`config.mk`:
```
export PLATFORM = asap7
export DESIGN_NAME = ultrasound_sweep_scheduler
export DESIGN_NICKNAME = d
export VERILOG_FILES = /design/src/rtl/ultrasound_sweep_scheduler_pkg.sv /design/src/rtl/ultrasound_sweep_scheduler_min_tracker.sv /design/src/rtl/ultrasound_sweep_scheduler.sv
export SDC_FILE = /design/constraint.sdc
export NUM_CORES = 1
export LEC_CHECK = 0
export ABC_AREA = 1
export BUFFER_PORTS_ARGS = -buffer_cell BUFx2_ASAP7_75t_R
export CORE_MARGIN = 2.5
export CORE_UTILIZATION = 40
export CORNER = TC
export CTS_CLUSTER_DIAMETER = 5
export CTS_CLUSTER_SIZE = 40
export DETAILED_ROUTE_END_ITERATION = 6
export PLACE_DENSITY = 0.58
export SLEW_MARGIN = 10
export SYNTH_ARGS = -nofsm -noshare
export SYNTH_HDL_FRONTEND = slang
export SYNTH_SLANG_ARGS = --single-unit
```
`constraint.sdc`:
```
# times in ps, capacitances in fF
create_clock -name clock -period 510 [get_ports clock]
set_input_delay 102 -clock clock [delete_from_list [all_inputs] [get_ports clock]]
set_output_delay 102 -clock clock [all_outputs]
set_load 5 [all_outputs]
```
`src/rtl/ultrasound_sweep_scheduler_pkg.sv`:
```
// Shared definitions for the ultrasound sweep scheduler: FSM state encodings,
// the "no reading" distance marker, sensor count limit and sensor-index width.
package ultrasound_pkg;

  localparam int         MAX_SENSORS = 6;
  localparam int         IDX_W       = 4;
  localparam logic [7:0] NO_READING  = 8'hFF;

  typedef enum logic [2:0] {
    ST_IDLE   = 3'd0,
    ST_SELECT = 3'd1,
    ST_LAUNCH = 3'd2,
    ST_GUARD  = 3'd3,
    ST_WAIT   = 3'd4,
    ST_STORE  = 3'd5,
    ST_REPORT = 3'd6
  } state_t;

endpackage

```
`src/rtl/ultrasound_sweep_scheduler_min_tracker.sv`:
```
// sweep_min_tracker: running unsigned minimum of the distances stored during a
// sweep, together with the sensor index that produced it. A clear restarts the
// search at NO_READING / index 0; strict less-than keeps the lower index on ties.
module sweep_min_tracker
  import ultrasound_pkg::*;
(
  input  logic             clock,
  input  logic             reset,
  input  logic             i_clear,
  input  logic             i_update,
  input  logic [7:0]       i_value,
  input  logic [IDX_W-1:0] i_index,
  output logic [7:0]       o_min,
  output logic [IDX_W-1:0] o_index
);

  logic [7:0]       r_min;
  logic [IDX_W-1:0] r_index;

  // Clear has priority over update; only a strictly smaller value replaces the minimum.
  always_ff @(posedge clock) begin
    if (!reset) begin
      r_min   <= NO_READING;
      r_index <= '0;
    end else if (i_clear) begin
      r_min   <= NO_READING;
      r_index <= '0;
    end else if (i_update && (i_value < r_min)) begin
      r_min   <= i_value;
      r_index <= i_index;
    end
  end

  assign o_min   = r_min;
  assign o_index = r_index;

endmodule

```
`src/rtl/ultrasound_sweep_scheduler.sv`:
```
// ultrasound_sweep_scheduler: walks the median-filtered HCSR04 measurement
// block across the sensors selected by a mask, stores one distance per sensor
// in a small table, and reports the minimum distance and its sensor index.
// Optional build macro: ULTRASOUND_SWEEP_TIMEOUT_EN adds a per-sensor watchdog
// and the timeout_flags output; without it WAIT only exits on meas_done.
module ultrasound_sweep_scheduler
  import ultrasound_pkg::*;
#(
  parameter int          NUM_SENSORS    = 6,
  parameter int          GUARD_CYCLES   = 2,
  parameter logic [26:0] TIMEOUT_CYCLES = 27'd50_000_000
) (
  input  logic       clock,
  input  logic       reset,
  input  logic       start,
  input  logic       continuous,
  input  logic [5:0] sensor_mask,
  input  logic       meas_done,
  input  logic [7:0] meas_distance,
  output logic       meas_enable,
  output logic [3:0] curr_ultrasound,
  input  logic [3:0] rd_index,
  output logic [7:0] rd_distance,
  output logic [7:0] min_distance,
  output logic [3:0] min_index,
  output logic [5:0] valid_mask,
  output logic       sweep_done,
  output logic       busy,
  output logic [2:0] state
`ifdef ULTRASOUND_SWEEP_TIMEOUT_EN
  ,
  output logic [5:0] timeout_flags
`endif
);

  if (NUM_SENSORS < 1 || NUM_SENSORS > MAX_SENSORS || GUARD_CYCLES > 255 ||
      TIMEOUT_CYCLES == 27'd0) begin : g_bad_cfg
    $error("ultrasound_sweep_scheduler: unsupported parameter set");
  end

  localparam logic [IDX_W-1:0] LAST_IDX   = IDX_W'(NUM_SENSORS);
  localparam logic [7:0]       GUARD_LOAD = 8'(GUARD_CYCLES);

  state_t           r_state;
  state_t           w_next;
  logic [IDX_W-1:0] r_idx;
  logic [IDX_W-1:0] r_curr;
  logic [5:0]       r_mask;
  logic [5:0]       r_valid_work;
  logic [5:0]       r_valid_out;
  logic [7:0]       r_table [MAX_SENSORS];
  logic [7:0]       r_guard;
  logic [7:0]       r_sample;
  logic [7:0]       r_min_out;
  logic [IDX_W-1:0] r_min_idx_out;
  logic             w_hit;
  logic             w_tmo;
  logic             w_clear;
  logic             w_update;
  logic [7:0]       w_work_min;
  logic [IDX_W-1:0] w_work_idx;
  logic [7:0]       w_rd;

  // Mask bit of the sensor currently pointed to by idx.
  always_comb begin
    w_hit = 1'b0;
    for (int i = 0; i < MAX_SENSORS; i++) begin
      if (r_idx == IDX_W'(i) && r_mask[i]) w_hit = 1'b1;
    end
  end

`ifdef ULTRASOUND_SWEEP_TIMEOUT_EN
  logic [26:0] r_tmo_cnt;
  logic [5:0]  r_tmo_flags;

  // A done arriving in the same cycle as the timeout takes precedence.
  assign w_tmo = (r_state == ST_WAIT) && !meas_done &&
                 (r_tmo_cnt >= (TIMEOUT_CYCLES - 27'd1));

  // Watchdog counts GUARD+WAIT cycles per sensor; flags are sticky for one sweep.
  always_ff @(posedge clock) begin
    if (!reset) begin
      r_tmo_cnt   <= '0;
      r_tmo_flags <= '0;
    end else begin
      if (r_state == ST_LAUNCH) begin
        r_tmo_cnt <= '0;
      end else if ((r_state == ST_GUARD || r_state == ST_WAIT) && r_tmo_cnt != '1) begin
        r_tmo_cnt <= r_tmo_cnt + 27'd1;
      end
      if (w_clear) begin
        r_tmo_flags <= '0;
      end else if (w_tmo) begin
        for (int i = 0; i < MAX_SENSORS; i++) begin
          if (r_idx == IDX_W'(i)) r_tmo_flags[i] <= 1'b1;
        end
      end
    end
  end

  assign timeout_flags = r_tmo_flags;
`else
  assign w_tmo = 1'b0;
`endif

  // State register.
  always_ff @(posedge clock) begin
    if (!reset) r_state <= ST_IDLE;
    else        r_state <= w_next;
  end

  // Next-state decode plus the single-cycle pulses and tracker controls.
  always_comb begin
    w_next      = r_state;
    meas_enable = 1'b0;
    sweep_done  = 1'b0;
    w_clear     = 1'b0;
    w_update    = 1'b0;
    case (r_state)
      ST_IDLE: begin
        if (start) begin
          w_next  = ST_SELECT;
          w_clear = 1'b1;
        end
      end
      ST_SELECT: begin
        if (r_idx >= LAST_IDX) w_next = ST_REPORT;
        else if (w_hit)        w_next = ST_LAUNCH;
      end
      ST_LAUNCH: begin
        meas_enable = 1'b1;
        w_next      = ST_GUARD;
      end
      ST_GUARD: begin
        if (r_guard <= 8'd1) w_next = ST_WAIT;
      end
      ST_WAIT: begin
        if (meas_done || w_tmo) w_next = ST_STORE;
      end
      ST_STORE: begin
        w_update = 1'b1;
        w_next   = ST_SELECT;
      end
      ST_REPORT: begin
        sweep_done = 1'b1;
        if (continuous) begin
          w_next  = ST_SELECT;
          w_clear = 1'b1;
        end else begin
          w_next = ST_IDLE;
        end
      end
      default: w_next = ST_IDLE;
    endcase
  end

  // Sweep bookkeeping: index walk, sensor select, guard timer, table and result capture.
  always_ff @(posedge clock) begin
    if (!reset) begin
      r_idx         <= '0;
      r_curr        <= '0;
      r_mask        <= '0;
      r_valid_work  <= '0;
      r_valid_out   <= '0;
      r_guard       <= '0;
      r_sample      <= NO_READING;
      r_min_out     <= NO_READING;
      r_min_idx_out <= '0;
      for (int i = 0; i < MAX_SENSORS; i++) r_table[i] <= NO_READING;
    end else begin
      if (w_clear) begin
        r_idx        <= '0;
        r_valid_work <= '0;
      end
      if (r_state == ST_IDLE && start) r_mask <= sensor_mask;
      case (r_state)
        ST_SELECT: begin
          if (w_next == ST_LAUNCH)      r_curr <= r_idx;
          else if (w_next == ST_SELECT) r_idx  <= r_idx + 1'b1;
        end
        ST_LAUNCH: r_guard <= GUARD_LOAD;
        ST_GUARD: begin
          if (r_guard != 8'd0) r_guard <= r_guard - 8'd1;
        end
        ST_WAIT: begin
          if (meas_done) begin
            r_sample <= meas_distance;
            for (int i = 0; i < MAX_SENSORS; i++) begin
              if (r_idx == IDX_W'(i)) begin
                r_table[i]      <= meas_distance;
                r_valid_work[i] <= 1'b1;
              end
            end
          end else if (w_tmo) begin
            r_sample <= NO_READING;
            for (int i = 0; i < MAX_SENSORS; i++) begin
              if (r_idx == IDX_W'(i)) r_table[i] <= NO_READING;
            end
          end
        end
        ST_STORE: r_idx <= r_idx + 1'b1;
        ST_REPORT: begin
          r_min_out     <= w_work_min;
          r_min_idx_out <= w_work_idx;
          r_valid_out   <= r_valid_work;
        end
        default: ;
      endcase
    end
  end

  sweep_min_tracker u_min (
    .clock   (clock),
    .reset   (reset),
    .i_clear (w_clear),
    .i_update(w_update),
    .i_value (r_sample),
    .i_index (r_idx),
    .o_min   (w_work_min),
    .o_index (w_work_idx)
  );

  // Table read port; addresses past the last sensor read as NO_READING.
  always_comb begin
    w_rd = NO_READING;
    for (int i = 0; i < MAX_SENSORS; i++) begin
      if (rd_index == IDX_W'(i) && i < NUM_SENSORS) w_rd = r_table[i];
    end
  end

  assign rd_distance     = w_rd;
  assign curr_ultrasound = r_curr;
  assign min_distance    = r_min_out;
  assign min_index       = r_min_idx_out;
  assign valid_mask      = r_valid_out;
  assign busy            = (r_state != ST_IDLE);
  assign state           = r_state;

endmodule

```
# Word level (Yosys, flattened, before mapping)
# Memory sizes are Yosys's and may differ from the RTL's.
# Cells that the tools add are included.
# Widths: inputs -> output; s select.
# totals
register_bits,69
ramBits,48
inputBits,23
out_inout_bits,36
wordCells,140
memories,1
# classes
n_addsub,2
order_cmp,3
n_eq_ne,19
n_mux,78
n_bitwise,7
n_reduce_logical,18
# mem_list
name,depth,width,rd,rd_clocked_by_memory_dff,wr,line,rtl
r_table,6,8,6,0,6,ultrasound_sweep_scheduler.sv:51,logic [7:0] r_table [MAX_SENSORS];
# ops
op,n
$mux 8,14
$mux 1,49
$pmux 3 s7,1
$mux 6,3
$eq 4x2->1 const B,4
$eq 4x3->1 const B,4
$pmux 8 s2,1
$mux 3,5
$mux 4,3
$eq 3x2->1 const B,3
$eq 3x3->1 const B,3
$eq 4x1->1 const B,2
$le 8x1->1 const B,1
$logic_and 1x1->1,8
$logic_not 4->1,2
$lt 8x8->1,1
$pmux 4 s2,1
$reduce_bool 8->1,1
$sub 8x1->8 const B,1
$eq 3x1->1 const B,2
$or 1x1->1,6
$reduce_and 2->1,3
$add 4x1->4 const B,1
$ge 4x3->1 const B,1
7 further kinds,7

# Longest topological paths before layout
# Gate-level depths: netlist (run 1).
# logic_depth
ltp_word,15
ltp_mapped,12
ltp_nobuf,11

# Hierarchy
# From an unflattened synthesis (run 1), not the netlist that was laid out.
# unflattened
cells_unflattened,632
area_unflattened_um2,84.331
# modules_own_cells
mod,instances,cells_per_inst,area_per_inst_um2
ultrasound_sweep_scheduler,1,531,71.719
sweep_min_tracker,1,101,12.612

# Least setup slack after synthesis (run 1)
# OpenSTA, ideal clock, no wires.
# synth_path
path_type,input-to-output
from,input rd_index[0]
to,output rd_distance[3]
arrival_ps,268.0
slack_ps,140.0
path_stages,6
path_buffers,1
cell_sequence,NOR2x1 AND3x1 BUFx2 AO21x1 OR3x1 AOI22x1
# synth_via
elab_chain_cells,7
elab_cells_between_ends,12
# synth_rtl
element,line,rtl
start: declaration,ultrasound_sweep_scheduler.sv:22,"input logic [3:0] rd_index,"
$logic_not 4->1,ultrasound_sweep_scheduler.sv:227,if (rd_index == IDX_W'(i) && i < NUM_SENSORS) w_rd = r_table[i];
$mux 8 (5 in series),ultrasound_sweep_scheduler.sv:227,
$mux 8 *,ultrasound_sweep_scheduler.sv:227,
end: declaration,ultrasound_sweep_scheduler.sv:23,"output logic [7:0] rd_distance,"
# Mark *: on every way between the ends. The rest lies on a longest branch, timed or not.

# Final worst setup path (run 1)
# layout_path
from,input rd_index[0]
to,output rd_distance[1]
# Same word-level chain as after synthesis.

==> impl_metrics.csv, run 1 <==
group,metric,value,unit
logic_synthesis,synth_cell_type_count,37,
cts,cts_tree,"built",
pwr,internal_power,538.6,uW
setup_path,r2r_start,"state[2]$_SDFF_PN0_",
logic_synthesis,syn-cell-area,81.01,sq um
cells_and_area,fillCellCount,974,
cts,holdBufCountCts,0,
logic_synthesis,synth_top_area_frac,0.4212,
sta,min_period,436.4,ps
drt,drc,0,
floorplanning,die_y,19.23,microns
sta,period_share,0.8556,
setup_path,worstSetupStartpoint,"rd_index[0]",
sta,fmax,2.292,GHz
pwr,p_leak,87.07,nW
logic_synthesis,postSynthCellCount,599,
drt,wl_per_cell,2.236,microns
placement,dp_hpwl,1.287,mm
cells_and_area,antenna_cells,0,
floorplanning,num_rows,51,
grt,grt_pass1_vias,5014,
setup_path,critPathKind,"in -> out",
drt,ant_nets,0,
sta,report.final.slew_viol_count,0,
run_status,status,"completed",
pwr,power_density,7980,nW/um^2
grt,grt_max_degree,30,
logic_synthesis,yosysTopAreaCell,"DFFHQNx1",
cts,cts_buffers,17,
cells_and_area,area_delta_synth_final,13.05,%
floorplanning,io_pins,59,
hold_path,hold_class,"reg -> reg",
cts,clock_path_buffers,2,
drt,wl_m2,721,microns
cts,ctsHtreeMaxLevel,4,
drt,num_vias,5360,
placement,dp.cells,736,
logic_synthesis,async_flop_share,0,
hold_path,min_from,"r_sample[1]$_SDFFE_PN1P_",
pwr,peakVddDrop,2.214,mV
logic_synthesis,yosys_register_bits,117,
sta,holdWs,48.27,ps
floorplanning,start_util,0.4158,
flow_run,cap_violations,0,
pwr,power,730.7,uW
logic_synthesis,syn-num-nets,622,
drt,dr.first_iter.drc_count,131,
sta,final_hold_viol_count,0,
setup_path,required,408,ps
grt,overflow,0,
cts,insertion_delay,83,ps
sta,fin_tns_setup,0,ps
logic_synthesis,synth.avg_cell_area,0.1352,sq um
setup_path,crit_fanout,15,
logic_synthesis,yosysSeqAreaShare,0.4212,
placement,portBuffers,58,
drt,highest_layer,"M5",
cts,cts_resized,0,
floorplanning,coreArea,194.8,sq um
drt,via_per_inst,6.988,
drt,finalWirelength,1.715,mm
sta,tightest_slew,135.2,ps
floorplanning,dieArea,369.8,sq um
floorplanning,die_w,19.23,microns
cells_and_area,layout_common_cells,"DFFHQNx1, INVx1, BUFx2, AOI22x1, NAND2x1",
cells_and_area,utilization,0.4701,
placement,place_congestion,0.5307,
cts,clock-root-buffer,"BUFx4",
pwr,combPwrFrac,0.146,
setup_path,worstSetupStartpointType,"input pin",
logic_synthesis,synth_ff_type,"DFFHQNx1",
drt,wl_m3,794,microns
cts,postCtsSetupBuffers,0,
sta,rsz0062_at_grt,"no",
logic_synthesis,yosys-top-cells-area,"DFFHQNx1, AOI22x1, AOI21x1",
logic_synthesis,ys_warn_count,1,
pwr,power_frac_seq,0.404,
cells_and_area,layout-drive-gt1-share,0.2782,
cts,clkSinkCount,117,
sta,final.setup_skew,5.744,ps
pwr,clock_power_share,0.450,
drt,drtPass1Iterations,4,
sta,max_slew_margin,0.5776,
cells_and_area,layout_commonest_cell,"DFFHQNx1",
pwr,p_sw_frac,0.2628,
setup_path,crit_path_end_kind,"output port",
setup_path,critPathArrivalTime,334,ps
pwr,netSwitchingPower,192.0,uW
grt,track_usage,0.05707,
sta,finalSetupViolations,0,
grt,grt_pass1_wl,2.656,mm
setup_path,r2r_setup_slack,130,ps
cells_and_area,finalNonFillerCells,767,
drt,dr_wl_m4,138,microns
cts,path_clk_slew,13,ps
cells_and_area,nets,676,
-- critical path, stage by stage --
cell and delay, ps:
BUFx2 21, NOR2x1 23, AND3x1 80, AO221x1 43, AO221x1 23, AOI21x1 10
BUFx2 29
-- through the flow --
step                      instance area (sq um)  worst slack [ps]
after floorplan                           81.01             140.0
after global placement                    85.96             82.13
after detailed placement                  85.96             75.23
after CTS                                 91.58             74.78
after global routing                      91.58             62.06
final                                     91.58             73.64
-- routing by layer --
metal	vias to the layer above	global-route usage
M1	2138	-
M2	2953	0.1290
M3	226	0.1078
M4	43	0.02246
M5	0	0.01924
M6	0	0
M7	-	0
-- synthesized netlist by cell type (4+ instances only) --
master and n:
OA21x2 31, AO21x2 4, BUFx6f 8, INVx3 4, AND2x2 25, NOR2x1 23, DFFHQNx1 117, NOR3x1 7
OAI21x1 16, AND3x1 15, NAND2x2 4, AO221x1 11, INVx2 4, BUFx3 7, AOI21x1 39, AO21x1 42
NAND3x1 6, NAND2x1 47, NOR2x2 7, INVx1 87, AO32x1 4, OR3x1 5, OA211x2 5, BUFx2 12
AOI22x1 52
-- registers in the layout, indices dropped and copies added, names as in the netlist --
register,count
min_index,4
valid_mask,6
r_idx,4
u_min.o_min,8
r_sample,8
r_valid_work,6
curr_ultrasound,4
min_distance,8
r_mask,6
r_table,48
state,3
u_min.o_index,4
r_guard,8
-- worst paths after layout --
kind	end	cells after the start
worst max-delay path	rd_distance[1]	7
worst min-delay path	u_min.o_min[1]$_SDFFE_PP1P_	1
worst max register to register	u_min.o_min[0]$_SDFFE_PP1P_	6
worst min register to register	u_min.o_min[1]$_SDFFE_PP1P_	1
-- layout make-up --
| cell class | instances | area, sq um | area share |
|---|---|---|---|
| repair buffers | 62 | 4.636 | 0.05063 |
| clock buffers | 28 | 5.365 | 0.05859 |
| well taps | 102 | 2.974 | 0.03248 |
| inverters | 98 | 4.636 | 0.05063 |
| flip-flops and latches | 117 | 34.12 | 0.3726 |
| clock inverters | 3 | 0.2479 | 0.002707 |
| multi-input cells | 357 | 39.60 | 0.4324 |
-- power groups by stage --
stage,Combinational (mW),Sequential (mW),Clock [mW]
floorplan,0.0955,0.301,0
global placement,0.106,0.303,0
detailed placement,0.107,0.303,0
CTS,0.108,0.295,0.331
global route,0.112,0.295,0.341
finish,0.107,0.295,0.329
-- cells by family (layout without fill, tap and decap cells) --
logic type	count (synthesis)	after routing	share of synthesized area
AND/OR/NAND/NOR	146	146	0.1812
AO/OA/AOI/OAI	209	209	0.3036
buffers and inverters	125	191	0.08999
XOR/XNOR	2	2	0.003960
flip-flops	117	117	0.4212
Power figures use the tool's default switching activity.
==> run 2: changes to the inputs <==
- CORE_UTILIZATION: 40 -> 30
- PLACE_DENSITY: 0.58 -> 0.47
==> run 2 against run 1 <==
Against the previous run: sequential power is essentially flat; clock-buffer cell count is 8 lower; global-route usage fell by 0.80 points; worst hold slack improved by 3.9 ps; die area rose by 24%; largest cell class unchanged; fmax fell by 0.56%; critical path depth is the same; sequential share of layout area fell by 0.51 points; critical endpoint is now rd_distance[7]; highest routed layer unchanged.
==> impl_metrics.csv, run 2 (synthesized netlist as in run 1, its figures left out) <==
group,metric,value,unit
setup_path,worstSetupStartpointType,"input pin",
sta,rsz0062_at_grt,"no",
sta,tightest_slew,139.8,ps
setup_path,r2r_start,"state[0]$_SDFF_PN0_",
floorplanning,io_pins,59,
sta,timing.final.ws_setup,71.20,ps
grt,grt_pass1_vias,5188,
pwr,peakVddDrop,2.641,mV
cts,cts_buffers,17,
pwr,power,738.1,uW
setup_path,crit_path_end_kind,"output port",
drt,dr.first_iter.drc_count,75,
setup_path,required,408,ps
cts,cts_tree,"built",
sta,fin_tns_setup,0,ps
setup_path,reg2reg_to,"r_valid_work[5]$_SDFF_PN0_",
floorplanning,dieArea,459.3,sq um
sta,min_period,438.8,ps
setup_path,critPathArrivalTime,337,ps
sta,max_slew_margin,0.5631,
cells_and_area,layout_commonest_cell,"DFFHQNx1",
grt,overflow,0,
sta,fmax,2.279,GHz
drt,wl_per_cell,2.334,microns
cells_and_area,antenna_cells,0,
drt,num_vias,5424,
drt,ant_nets,0,
cts,path_clk_slew,16,ps
sta,final_hold_viol_count,0,
flow_run,cap_violations,0,
floorplanning,die_w,21.43,microns
cts,clkSinkCount,117,
drt,via_per_inst,6.892,
cts,cts_resized,0,
floorplanning,start_util,0.3056,
drt,drtPass1Iterations,5,
placement,post-place-ws,71.81,ps
cells_and_area,layout-drive-gt1-share,0.2804,
placement,place_congestion,0.5208,
grt,grt_max_degree,29,
cells_and_area,largest_reg_flops,48,
grt,track_usage,0.04904,
cts,clock-root-buffer,"BUFx4",
cts,holdBufCountCts,0,
setup_path,worstSetupStartpoint,"rd_index[0]",
setup_path,crit_fanout,15,
setup_path,reg2reg_depth,6,
placement,portBuffers,58,
placement,dp_hpwl,1.395,mm
floorplanning,die_y,21.43,microns
sta,finalSetupViolations,0,
run_status,status,"completed",
sta,report.final.slew_viol_count,0,
drt,finalWirelength,1.837,mm
sta,final.setup_skew,8.478,ps
hold_path,hold_class,"in -> reg",
setup_path,r2r_setup_slack,148,ps
cts,insertion_delay,87,ps
sta,period_share,0.8604,
cells_and_area,area_delta_synth_final,14.63,%
cells_and_area,utilization,0.3503,
cells_and_area,top_register,"r_table",
cts,clock_path_buffers,2,
floorplanning,coreArea,265.1,sq um
grt,grt_pass1_wl,2.847,mm
cells_and_area,layout_common_cells,"DFFHQNx1, INVx1, BUFx2, AOI22x1, NAND2x1",
setup_path,endpoint,"rd_distance[7]",
pwr,power_density,7949,nW/um^2
floorplanning,num_rows,60,
cts,ctsHtreeMaxLevel,4,
cts,postCtsSetupBuffers,0,
setup_path,critPathKind,"in -> out",
cells_and_area,nets,677,
drt,drc,0,
pwr,p_leak,87.16,nW
==> run 2: worst min-delay path by stage <==
stage / startpoint / depth (start not counted) / endpoint / slack, ps
6_report: sensor_mask[2] / 3 / r_mask[2]$_SDFFE_PN0P_ / 52
5_1_grt: sensor_mask[2] / 3 / r_mask[2]$_SDFFE_PN0P_ / 46
4_1_cts: sensor_mask[2] / 3 / r_mask[2]$_SDFFE_PN0P_ / 53
3_5_place_dp: r_table[1][3]$_SDFFCE_PN1P_ / 1 / r_table[1][3]$_SDFFCE_PN1P_ / 53
3_3_place_gp: r_sample[1]$_SDFFE_PN1P_ / 1 / u_min.o_min[1]$_SDFFE_PP1P_ / 52
2_1_floorplan: r_sample[1]$_SDFFE_PN1P_ / 1 / u_min.o_min[1]$_SDFFE_PP1P_ / 50
==> run 2: cell type report <==
cell class / count / area (sq um)
Multi-Input combinational cell: 357 / 39.60
Tap cell: 120 / 3.499
Fill cell: 1268 / 172.2
Clock buffer: 20 / 4.447
Timing Repair Buffer: 63 / 4.666
Inverter: 98 / 4.636
Clock inverter: 12 / 1.895
Sequential cell: 117 / 34.12
==> run 2: where the power goes <==
| part | internal [mW] | total (mW) | switching (mW) |
|---|---|---|---|
| clock network | 0.199 | 0.336 | 0.137 |
| logic | 0.0374 | 0.108 | 0.0703 |
| registers | 0.285 | 0.294 | 0.00925 |
| total | 0.522 | 0.738 | 0.216 |
==> run 2: per-stage QoR <==
stage	hold slack (ps)	instance area (sq um)	instances
after floorplan	50.20	81.01	599
after global placement	51.85	86.52	755
after detailed placement	53.40	86.52	755
after CTS	52.85	92.86	787
after global routing	46.39	92.86	787
final	52.13	92.86	787
==> run 2: metal layers <==
layer / GRT usage / routed length (microns)
M2: 0.1110 / 783
M3: 0.09225 / 839
M4: 0.02283 / 165
M5: 0.01381 / 50
M6: 0 / 0
M7: 0 / 0
==> run 2: critical path, stage by stage <==
cell and delay [ps]:
BUFx2 21, NOR2x1 22, AND3x1 83, AO221x1 43
AO221x1 23, AOI21x1 10, BUFx2 29
==> run 3: changes to the inputs <==
==> constraint.sdc (replaced) <==
# times in ps, capacitances in fF
create_clock -name clock -period 480 [get_ports clock]
set_input_delay 96 -clock clock [delete_from_list [all_inputs] [get_ports clock]]
set_output_delay 96 -clock clock [all_outputs]
set_load 2 [all_outputs]
==> run 3 against run 2 <==
Against the previous run: largest cell class unchanged; core utilization increased by 0.099 points; clock-buffer cell count unchanged; global-route usage about the same; critical path type unchanged; worst setup slack gained 7.1 ps; sequential power up 6%; combinational power is essentially flat.
==> impl_metrics.csv, run 3 (synthesized netlist as in run 1, its figures left out) <==
group,metric,value,unit
run_status,status,"completed",
cts,clock_path_buffers,2,
grt,grt_max_degree,29,
cts,path_clk_slew,15,ps
placement,dp.cells,758,
cells_and_area,antenna_cells,0,
cts,insertion_delay,85,ps
placement,dp_hpwl,1.407,mm
pwr,p_leak,87.64,nW
cells_and_area,top_register,"r_table",
cells_and_area,layout_commonest_cell,"DFFHQNx1",
sta,report.final.slew_viol_count,0,
grt,grt_pass1_wl,2.826,mm
sta,final.setup_skew,6.823,ps
cells_and_area,fillCellCount,1248,
cts,holdBufCountCts,0,
floorplanning,coreArea,265.1,sq um
hold_path,hold_class,"reg -> reg",
pwr,power,780.5,uW
pwr,power_frac_seq,0.401,
placement,place_congestion,0.5268,
cts,clock-root-buffer,"BUFx4",
drt,dr_wl_m4,140,microns
cells_and_area,multi_input_area,39.60,sq um
drt,drtPass1Iterations,4,
setup_path,crit_fanout,12,
cells_and_area,layout_common_cells,"DFFHQNx1, INVx1, BUFx2, AOI22x1, NAND2x1",
sta,finalSetupViolations,0,
sta,tightest_slew,139.2,ps
drt,num_vias,5364,
flow_run,cap_violations,0,
setup_path,crit_path_end_kind,"output port",
floorplanning,io_pins,59,
cts,postCtsSetupBuffers,0,
cells_and_area,final_area,93.12,sq um
setup_path,critPathKind,"in -> out",
pwr,power_density,8382,nW/um^2
sta,min_period,401.7,ps
cts,cts_buffers,17,
cts,clkSinkCount,117,
placement,dpl_cell_area,86.78,sq um
floorplanning,dieArea,459.3,sq um
cts,ctsHtreeMaxLevel,4,
grt,grt_pass1_vias,5104,
floorplanning,die_y,21.43,microns
pwr,clock_power_share,0.458,
floorplanning,num_rows,60,
drt,wl_m3,834,microns
pwr,peakVddDrop,2.334,mV
drt,wl_per_cell,2.313,microns
sta,final_hold_viol_count,0,
grt,track_usage,0.04876,
floorplanning,die_w,21.43,microns
setup_path,worstSetupStartpointType,"input pin",
cells_and_area,area_delta_synth_final,14.96,%
drt,finalWirelength,1.827,mm
drt,via_per_inst,6.790,
sta,rsz0062_at_grt,"no",
pwr,internal_power,554.5,uW
sta,fin_tns_setup,0,ps
cells_and_area,largest_reg_flops,48,
drt,wl_m2,802,microns
cts,cts_resized,0,
pwr,netSwitchingPower,226.0,uW
cells_and_area,seq_area,34.12,sq um
pwr,p_sw_frac,0.2895,
sta,timing.final.ws_setup,78.27,ps
cells_and_area,finalNonFillerCells,790,
sta,max_slew_margin,0.5650,
drt,ant_nets,0,
placement,portBuffers,58,
drt,drc,0,
drt,dr.first_iter.drc_count,102,
drt,highest_layer,"M5",
cells_and_area,nets,680,
sta,period_share,0.8369,
cts,cts_tree,"built",
pwr,combPwrFrac,0.141,
sta,fmax,2.489,GHz
setup_path,critPathArrivalTime,306,ps
floorplanning,start_util,0.3056,
placement,post-place-ws,79.41,ps
setup_path,required,384,ps
grt,overflow,0,
cells_and_area,layout-drive-gt1-share,0.2836,
## run 3: changes by cell type in the layout (fill, tap and decap cells not counted)
cell,delta
BUFx3,+3
## run 3: path summary, 6_finish.rpt
path,from,end,slack (ps),cells after the start
worst max-delay path,rd_index[0],rd_distance[2],78,7
worst min-delay path,r_sample[1]$_SDFFE_PN1P_,u_min.o_min[1]$_SDFFE_PP1P_,47,1
worst max register to register,state[0]$_SDFF_PN0_,r_valid_work[5]$_SDFF_PN0_,123,6
worst min register to register,r_sample[1]$_SDFFE_PN1P_,u_min.o_min[1]$_SDFFE_PP1P_,47,1
## run 3: cell type report
type,instances,area share
Clock buffer,20,0.04775
Clock inverter,12,0.02035
Inverter,98,0.04979
Multi-Input combinational cell,357,0.4252
Sequential cell,117,0.3664
Tap cell,120,0.03758
Timing Repair Buffer,66,0.05292
## run 3: power groups by stage
| stage | registers (mW) | clock network [mW] | logic [mW] |
|---|---|---|---|
| 3_3_place_gp | 0.322 | 0 | 0.110 |
| 3_5_place_dp | 0.322 | 0 | 0.111 |
| 5_1_grt | 0.313 | 0.371 | 0.117 |
| 2_1_floorplan | 0.320 | 0 | 0.0972 |
| 4_1_cts | 0.313 | 0.362 | 0.112 |
| 6_report | 0.313 | 0.357 | 0.110 |
## run 3: stage by stage
step	util	hold slack [ps]
after floorplan	-	50.20
after global placement	0.3274	53.12
after detailed placement	0.3274	52.62
after CTS	0.3513	47.49
after global routing	0.3513	45.80
final	0.3513	47.39
## run 3: metal layers
metal	track usage	up-vias
M1	-	2147
M2	0.1137	2945
M3	0.09045	224
M4	0.01979	48
M5	0.01459	0
M6	0	0
M7	0	-
## run 3: critical path, cell delays in order
cell and delay, ps:
BUFx2 21, NOR2x1 21, AND3x1 51, AO221x1 45, AO221x1 33, AOI21x1 12, BUFx2 22
